[src/rtl/fib_arbiter.sv]
// Round-robin front end that shares one Fibonacci accelerator among NREQ requesters,
// with a watchdog that turns a silent accelerator into an error response.
module fib_arbiter #(
  parameter int unsigned NREQ  = 4,
  parameter int unsigned N_W   = 6,
  parameter int unsigned RES_W = 32,
  parameter int unsigned TMO   = 1024
) (
  input  logic                 CLK,
  input  logic                 rst,
  input  logic [NREQ-1:0]      req_vld,
  output logic [NREQ-1:0]      req_rdy,
  input  logic [NREQ*N_W-1:0]  req_n,
  output logic [NREQ-1:0]      rsp_vld,
  input  logic [NREQ-1:0]      rsp_rdy,
  output logic [RES_W-1:0]     rsp_data,
  output logic                 rsp_err,
  output logic                 core_vld_in,
  input  logic                 core_rdy_in,
  output logic [N_W-1:0]       core_n,
  input  logic                 core_vld_out,
  input  logic [RES_W-1:0]     core_result,
  output logic                 core_rdy_out,
  output logic                 busy
);

  localparam int unsigned ID_W = (NREQ > 1) ? $clog2(NREQ) : 1;
  localparam int unsigned WD_W = $clog2(TMO + 1);

  typedef enum logic [1:0] {
    IDLE  = 2'd0,
    ISSUE = 2'd1,
    WAIT  = 2'd2,
    RESP  = 2'd3
  } state_t;

  state_t            state;
  logic [ID_W-1:0]   ptr;
  logic [ID_W-1:0]   id;
  logic [ID_W-1:0]   grant;
  logic              any_req;
  logic [N_W-1:0]    n;
  logic [RES_W-1:0]  result;
  logic              err;
  logic [WD_W-1:0]   wdog;
  int unsigned       rr_idx;
  logic [N_W-1:0]    req_n_a [NREQ];

  for (genvar i = 0; i < NREQ; i++) begin : g_slice
    assign req_n_a[i] = req_n[i*N_W +: N_W];
  end

  // First requesting index at or after ptr, wrapping modulo NREQ.
  always_comb begin
    grant   = '0;
    any_req = 1'b0;
    rr_idx  = 0;
    for (int unsigned k = 0; k < NREQ; k++) begin
      rr_idx = 32'(ptr) + k;
      if (rr_idx >= NREQ) rr_idx = rr_idx - NREQ;
      if (!any_req && req_vld[ID_W'(rr_idx)]) begin
        any_req = 1'b1;
        grant   = ID_W'(rr_idx);
      end
    end
  end

  always_ff @(posedge CLK) begin
    if (rst) begin
      state  <= IDLE;
      ptr    <= '0;
      id     <= '0;
      n      <= '0;
      result <= '0;
      err    <= 1'b0;
      wdog   <= '0;
    end else begin
      case (state)
        IDLE: begin
          if (any_req) begin
            id    <= grant;
            n     <= req_n_a[grant];
            state <= ISSUE;
          end
        end
        ISSUE: begin
          if (core_rdy_in) begin
            wdog  <= '0;
            state <= WAIT;
          end
        end
        WAIT: begin
          // A result arriving on the final watchdog cycle still wins.
          if (core_vld_out) begin
            result <= core_result;
            err    <= 1'b0;
            state  <= RESP;
          end else if (wdog == WD_W'(TMO - 1)) begin
            result <= '0;
            err    <= 1'b1;
            state  <= RESP;
          end else begin
            wdog <= wdog + WD_W'(1);
          end
        end
        RESP: begin
          if (rsp_rdy[id]) begin
            ptr   <= (id == ID_W'(NREQ - 1)) ? '0 : id + ID_W'(1);
            state <= IDLE;
          end
        end
        default: state <= IDLE;
      endcase
    end
  end

  // Output decode from the registered state; only req_rdy also looks at live inputs.
  always_comb begin
    req_rdy      = '0;
    rsp_vld      = '0;
    rsp_data     = '0;
    rsp_err      = 1'b0;
    core_vld_in  = 1'b0;
    core_n       = '0;
    core_rdy_out = 1'b0;
    busy         = (state != IDLE);
    case (state)
      IDLE:  if (any_req) req_rdy = NREQ'(1) << grant;
      ISSUE: begin
        core_vld_in = 1'b1;
        core_n      = n;
      end
      WAIT:  core_rdy_out = 1'b1;
      RESP: begin
        rsp_vld  = NREQ'(1) << id;
        rsp_data = result;
        rsp_err  = err;
      end
      default: ;
    endcase
  end

endmodule

[config.mk]
export PLATFORM = asap7
export DESIGN_NAME = fib_arbiter
export DESIGN_NICKNAME = d
export VERILOG_FILES = /design/src/rtl/fib_arbiter.sv
export SDC_FILE = /design/constraint.sdc
export NUM_CORES = 1
export LEC_CHECK = 0
export ABC_AREA = 0
export BUFFER_PORTS_ARGS = -buffer_cell BUFx2_ASAP7_75t_R
export CORE_MARGIN = 1
export CORE_UTILIZATION = 45
export CORNER = WC
export CTS_BUF_LIST = BUFx4_ASAP7_75t_R BUFx8_ASAP7_75t_R
export CTS_CLUSTER_DIAMETER = 15
export DETAILED_ROUTE_END_ITERATION = 16
export PLACE_DENSITY = 0.72
export SYNTH_ARGS = -nofsm -noshare
export SYNTH_HDL_FRONTEND = slang
export SYNTH_SLANG_ARGS = --single-unit
[constraint.sdc]
# times in ps, capacitances in fF
create_clock -name CLK -period 590 [get_ports CLK]
set_input_delay 118 -clock CLK [delete_from_list [all_inputs] [get_ports CLK]]
set_output_delay 118 -clock CLK [all_outputs]
set_load 10 [all_outputs]
==> results of run 1 <==
[metal layers]
layer  global-route usage  part of all wire
M7                      0                 0
M6                      0                 0
M5                 0.0323             0.062
M4                 0.0302             0.091
M3                  0.144              0.45
M2                  0.165              0.39
[sequential cells by signal (all words and copies together), names as in the netlist]
name and cells:
result 32, err 1, n 6, id 2
state 2, ptr 2, wdog 11
[cells by family (layout without fill, tap and decap cells)]
kind of cell    count (synthesis)  in the layout  share of synthesized area
simple gates                  126            126                      0.241
flops                          56             56                      0.348
xor+xnor                        1              1                    0.00342
buf+inv                       122            193                      0.170
compound gates                 93             93                      0.237
[synthesized netlist by cell type, drive strengths merged]
master and count:
NAND2 13, OR2 2, NAND3 2, AND2 47, OR5 2, AND3 17
DFFHQN 56, INV 59, OR3 15, XOR2 1, OR4 4, OAI21 3
AO22 12, BUF 63, AO21 14, OA21 5, AO222 6, OA211 9
AO32 34, AO221 3, AOI22 1, AOI21 5, AO31 1, AND4 2
NOR2 22
[stage by stage]
step                instances  worst slack, ps  utilization  hold slack [ps]  instance area (um^2)
CTS                       543             2.72        0.531             52.1                  53.9
global route              543             1.98        0.532             48.1                  54.0
global placement          535             92.8        0.522             98.5                  52.9
finish                    543             15.3        0.532             54.3                  54.0
detailed placement        535             87.7        0.522             99.3                  52.9
floorplan                 398             82.6            -              104                  46.9
[layout make-up]
| class | count | share of cell area |
|---|---|---|
| Timing Repair Buffer | 126 | 0.171 |
| Tap cell | 74 | 0.0400 |
| Clock buffer | 6 | 0.0113 |
| Clock inverter | 2 | 0.00703 |
| Inverter | 59 | 0.0484 |
| Multi-Input combinational cell | 220 | 0.419 |
| Sequential cell | 56 | 0.303 |
[path summary, 6_finish.rpt]
check | from | to | slack (ps) | cells after the start
setup / recovery | state[1] | core_rdy_out | 15 | 5
hold / removal | core_result[3] | result[3] | 54 | 2
setup reg to reg | wdog[3] | err | 100 | 5
hold reg to reg | result[31] | result[31] | 99 | 2
[timing repair]
item                       in CTS  in global routing
setup endpoints to repair       0                 38
gates resized for setup         0                  4
setup buffers                   0                  0
[power groups by stage]
stage / clock network (W) / logic (W) / registers (W)
final: 0.0000436 / 0.0000416 / 0.0000967
after global routing: 0.0000471 / 0.0000435 / 0.0000970
after detailed placement: 0 / 0.0000415 / 0.000101
after global placement: 0 / 0.0000412 / 0.000101
after CTS: 0.0000450 / 0.0000416 / 0.0000967
after floorplan: 0 / 0.0000351 / 0.0000993
==> results_dict.tcl, run 1 <==
set metrics [dict create \
    start_util 0.463 \
    tightest_slew_ps 197 \
    status "finished clean" \
    ctsHoldBuffers 0 \
    num_rows 37 \
    final_antenna_net_count 0 \
    cts-root-buf "BUFx4" \
    grt_max_degree 46 \
    critPathTopFamily "buffers and inverters" \
    power.density_mw_per_mm2 3370 \
    cts_tree "done" \
    portBuffers 117 \
    crit_required_ps 472 \
    ys_seq_elements 56 \
    drv_slew 0 \
    grt_setup_unrepaired "false" \
    drc_errors 0 \
    cp_slowest_stage_delay_ps 129 \
    cts.sinks 56 \
    maxSlewHeadroom 0.386 \
    p_int_w 0.000127 \
    grt_pass1_vias 3357 \
    cts_buffers 5 \
    diodes 0 \
    ios 118 \
    drt_iter0_drc 92 \
    cp_cell_sequence "INVx1 -> NAND2x1 -> INVx1 -> BUFx2 -> BUFx2" \
    endpoint_kind "primary output" \
    cp-start-kind "register" \
    yosysTopAreaCell "DFFHQNx1" \
    p_comb_frac 0.228 \
    die_h_um 12.2 \
    gp_congestion 0.572 \
    wl_m3_um 427 \
    core_um2 101 \
    grt_overflow 0 \
    slowest_stage "DFFHQNx2" \
    synth_area_leaders "DFFHQNx1 35%, AND2x2 8.8%, AO32x1 8.5%" \
    mostFrequentLayoutCells "123 x BUFx2, 57 x INVx1, 55 x DFFHQNx1" \
    syn2layout_area_growth_pct 15.0 \
    clock_latency_ps 87 \
    power_w 0.000182 \
    num_vias 3616 \
    wl_m2_um 370 \
    dpl.hpwl_um 715 \
    fmax_mhz 1740 \
    wire_per_inst_um 1.73 \
    dieArea_um2 149 \
    synth_fp_nets 466 \
    synth_top_cell_area_share 0.348 \
    final_hold_viol_count 0 \
    m4_wirelength_um 86 \
    hp-class "input port to register" \
    yosysWarningCount 1 \
    wl_um 942 \
    grt_use_total 0.0756 \
    layout-drive-gt1-share 0.448 \
    crit_arrival_ps 457 \
    syn_area_um2 46.9 \
    cap_violations 0 \
    tns_ps 0 \
    grt_pass1_wl_um 1510 \
    nFillCells 543 \
    num-nets-final 536 \
    critPathKind "register to primary output" \
    first_pass_iters 3 \
    switchingPower_w 0.0000541 \
    synth_cell_types 29 \
    critPathMaxFanout 14 \
    cts.clk_slew.worst_paths_ps 47 \
    syn_avg_cell_area_um2 0.118 \
    multi_input_area_um2 22.6 \
    die_w_um 12.2 \
    seqPwrFrac 0.532 \
    crit_buf_inv 4 \
    yosysSeqAreaShare 0.348 \
    p_leak_nw 695 \
    syn_inst 398 \
    setup_viol 0 \
    power.share.clock 0.240 \
    swShare 0.297 \
    clock_skew_ps 6.35 \
    period_needed_ps 575 \
    ir_drop_mv 1.19 \
    htreeDepth 2 \
    clockBufferDepth 2 \
    seqCellArea_um2 16.3 \
    final_common_cell "BUFx2" \
    vias_per_cell 6.66 \
    fin_crit_sh 0.974 \
]
Power figures use the tool's default switching activity.
==> inputs of run 2 (changes only) <==
Clock period 590 ps to 710 ps, I/O delays scaled along.
==> run 2 against run 1 <==
  * Global-route usage increased by 0.13 points
  * Sequential share of layout area increased by 0.29 points
  * Setup slack improved by 43 ps
  * Total power decreased by 17%
  * Die area unchanged
  * Cell area decreased by 1.0%
  * Critical path depth increased by 1
  * Worst hold slack improved by 24 ps
  * Sequential power decreased by 17%
  * Register-to-register slack improved by 89 ps
  * Non-clock buffer count decreased by 4
  * Largest power group unchanged
==> results_dict.tcl, run 2 (synthesis results as in run 1) <==
set metrics [dict create \
    switchingPower_w 0.0000452 \
    maxSlewHeadroom 0.382 \
    drc_errors 0 \
    grt_pass1_vias 3424 \
    num_vias 3590 \
    cp-start-kind "register" \
    clockBufferDepth 2 \
    htreeDepth 2 \
    die_h_um 12.2 \
    first_pass_iters 4 \
    crit_required_ps 568 \
    post_cts_resized 0 \
    num_rows 37 \
    r2r_end "result[11]" \
    final_antenna_net_count 0 \
    cts.sinks 56 \
    grt_max_degree 46 \
    largest_reg_flops 32 \
    cts.clk_slew.worst_paths_ps 48 \
    num-nets-final 532 \
    critPathKind "register to primary output" \
    dpl.hpwl_um 714 \
    ff2ff_path_depth 6 \
    vias_per_cell 6.66 \
    tns_ps 0 \
    rrSetupSlack_ps 189 \
    setup_viol 0 \
    fin_crit_sh 0.918 \
    cts-root-buf "BUFx4" \
    startpoint "ptr[1]" \
    fmax_mhz 1530 \
    critPathMaxFanout 13 \
    start_util 0.463 \
    grt_overflow 0 \
    portBuffers 117 \
    clock_skew_ps 7.41 \
    hp-class "input port to register" \
    grt_pass1_wl_um 1530 \
    ir_drop_mv 0.897 \
    die_w_um 12.2 \
    dieArea_um2 149 \
    final_hold_viol_count 0 \
    clock_latency_ps 88 \
    cts_setup_buffers 0 \
    largest-register "result" \
    grt_use_total 0.0769 \
    power.share.clock 0.243 \
    dpl.cell_count 531 \
    crit_end "req_rdy[3]" \
    mostFrequentLayoutCells "122 x BUFx2, 57 x INVx1, 56 x DFFHQNx1" \
    cap_violations 0 \
    final_cells 539 \
    swShare 0.299 \
    cts_buffers 5 \
    layout-drive-gt1-share 0.439 \
    cts_tree "done" \
    drt_iter0_drc 119 \
    diodes 0 \
    wl_um 936 \
    p_leak_nw 687 \
    power.density_mw_per_mm2 2830 \
    ctsHoldBuffers 0 \
    p_int_w 0.000105 \
    seqPwrFrac 0.529 \
    wire_per_inst_um 1.74 \
    worstReg2RegStart "state[1]" \
    final_common_cell "BUFx2" \
    drv_slew 0 \
    crit_arrival_ps 509 \
    gp_congestion 0.557 \
    syn2layout_area_growth_pct 13.8 \
    status "finished clean" \
    ios 118 \
    grt_setup_unrepaired "false" \
    period_needed_ps 651 \
    tightest_slew_ps 198 \
    endpoint_kind "primary output" \
    top_regs "result x32, wdog x11, n x6" \
    p_comb_frac 0.227 \
    core_um2 101 \
]
-- run 2: cell count changes in the layout (fill, tap and decap cells not counted), sizes merged --
cell     previous run  this run
BUF               132       128
CKINVDC             1         0
INV                60        61
-- run 2: through the flow --
| step | hold WS [ps] | instance area, um^2 | power, W | setup WS, ps | utilization |
|---|---|---|---|---|---|
| final | 78.0 | 53.4 | 0.000151 | 58.5 | 0.527 |
| after global routing | 71.8 | 53.4 | 0.000156 | 37.6 | 0.527 |
| after CTS | 76.7 | 53.4 | 0.000152 | 59.6 | 0.527 |
| after detailed placement | 99.4 | 52.6 | 0.000118 | 113 | 0.519 |
| after global placement | 98.6 | 52.6 | 0.000118 | 119 | 0.519 |
| after floorplan | 104 | 46.9 | 0.000112 | 155 | - |
-- run 2: final cells by class --
cell class	count	area [um^2]
tap	74	2.16
inverter	59	2.61
clock buffer	6	0.612
fill	590	48.0
clock inverter	2	0.190
sequential	56	16.3
timing repair buffer	122	8.89
multi-input combinational	220	22.6
-- run 2: layer usage --
layer	wire length, um	part of all wire	global-route usage
M3	422	0.45	0.144
M5	59	0.063	0.0357
M4	101	0.11	0.0305
M6	0	0	0
M7	0	0	0
M2	354	0.38	0.169
-- run 2: how the worst min path moves through the flow --
stage | from | endpoint | depth (start not counted)
2_1_floorplan | wdog[6] | wdog[6] | 2
3_3_place_gp | result[12] | result[12] | 2
3_5_place_dp | result[7] | result[7] | 2
4_1_cts | core_result[3] | result[3] | 2
5_1_grt | core_result[3] | result[3] | 2
6_report | core_result[3] | result[3] | 2
-- run 2: worst max-delay path, cell delays in order, from the launching register on --
cell and delay (ps):
DFFHQNx1 118, AND2x2 51, AO21x1 39, AOI22x1 61, AND2x2 53, AND3x1 37, BUFx2 60
-- run 2: power groups by stage --
stage / clock network, W / logic (W) / registers, W
4_1_cts: 0.0000376 / 0.0000345 / 0.0000802
3_5_place_dp: 0 / 0.0000345 / 0.0000834
2_1_floorplan: 0 / 0.0000293 / 0.0000825
3_3_place_gp: 0 / 0.0000342 / 0.0000834
5_1_grt: 0.0000399 / 0.0000362 / 0.0000804
6_report: 0.0000368 / 0.0000344 / 0.0000801
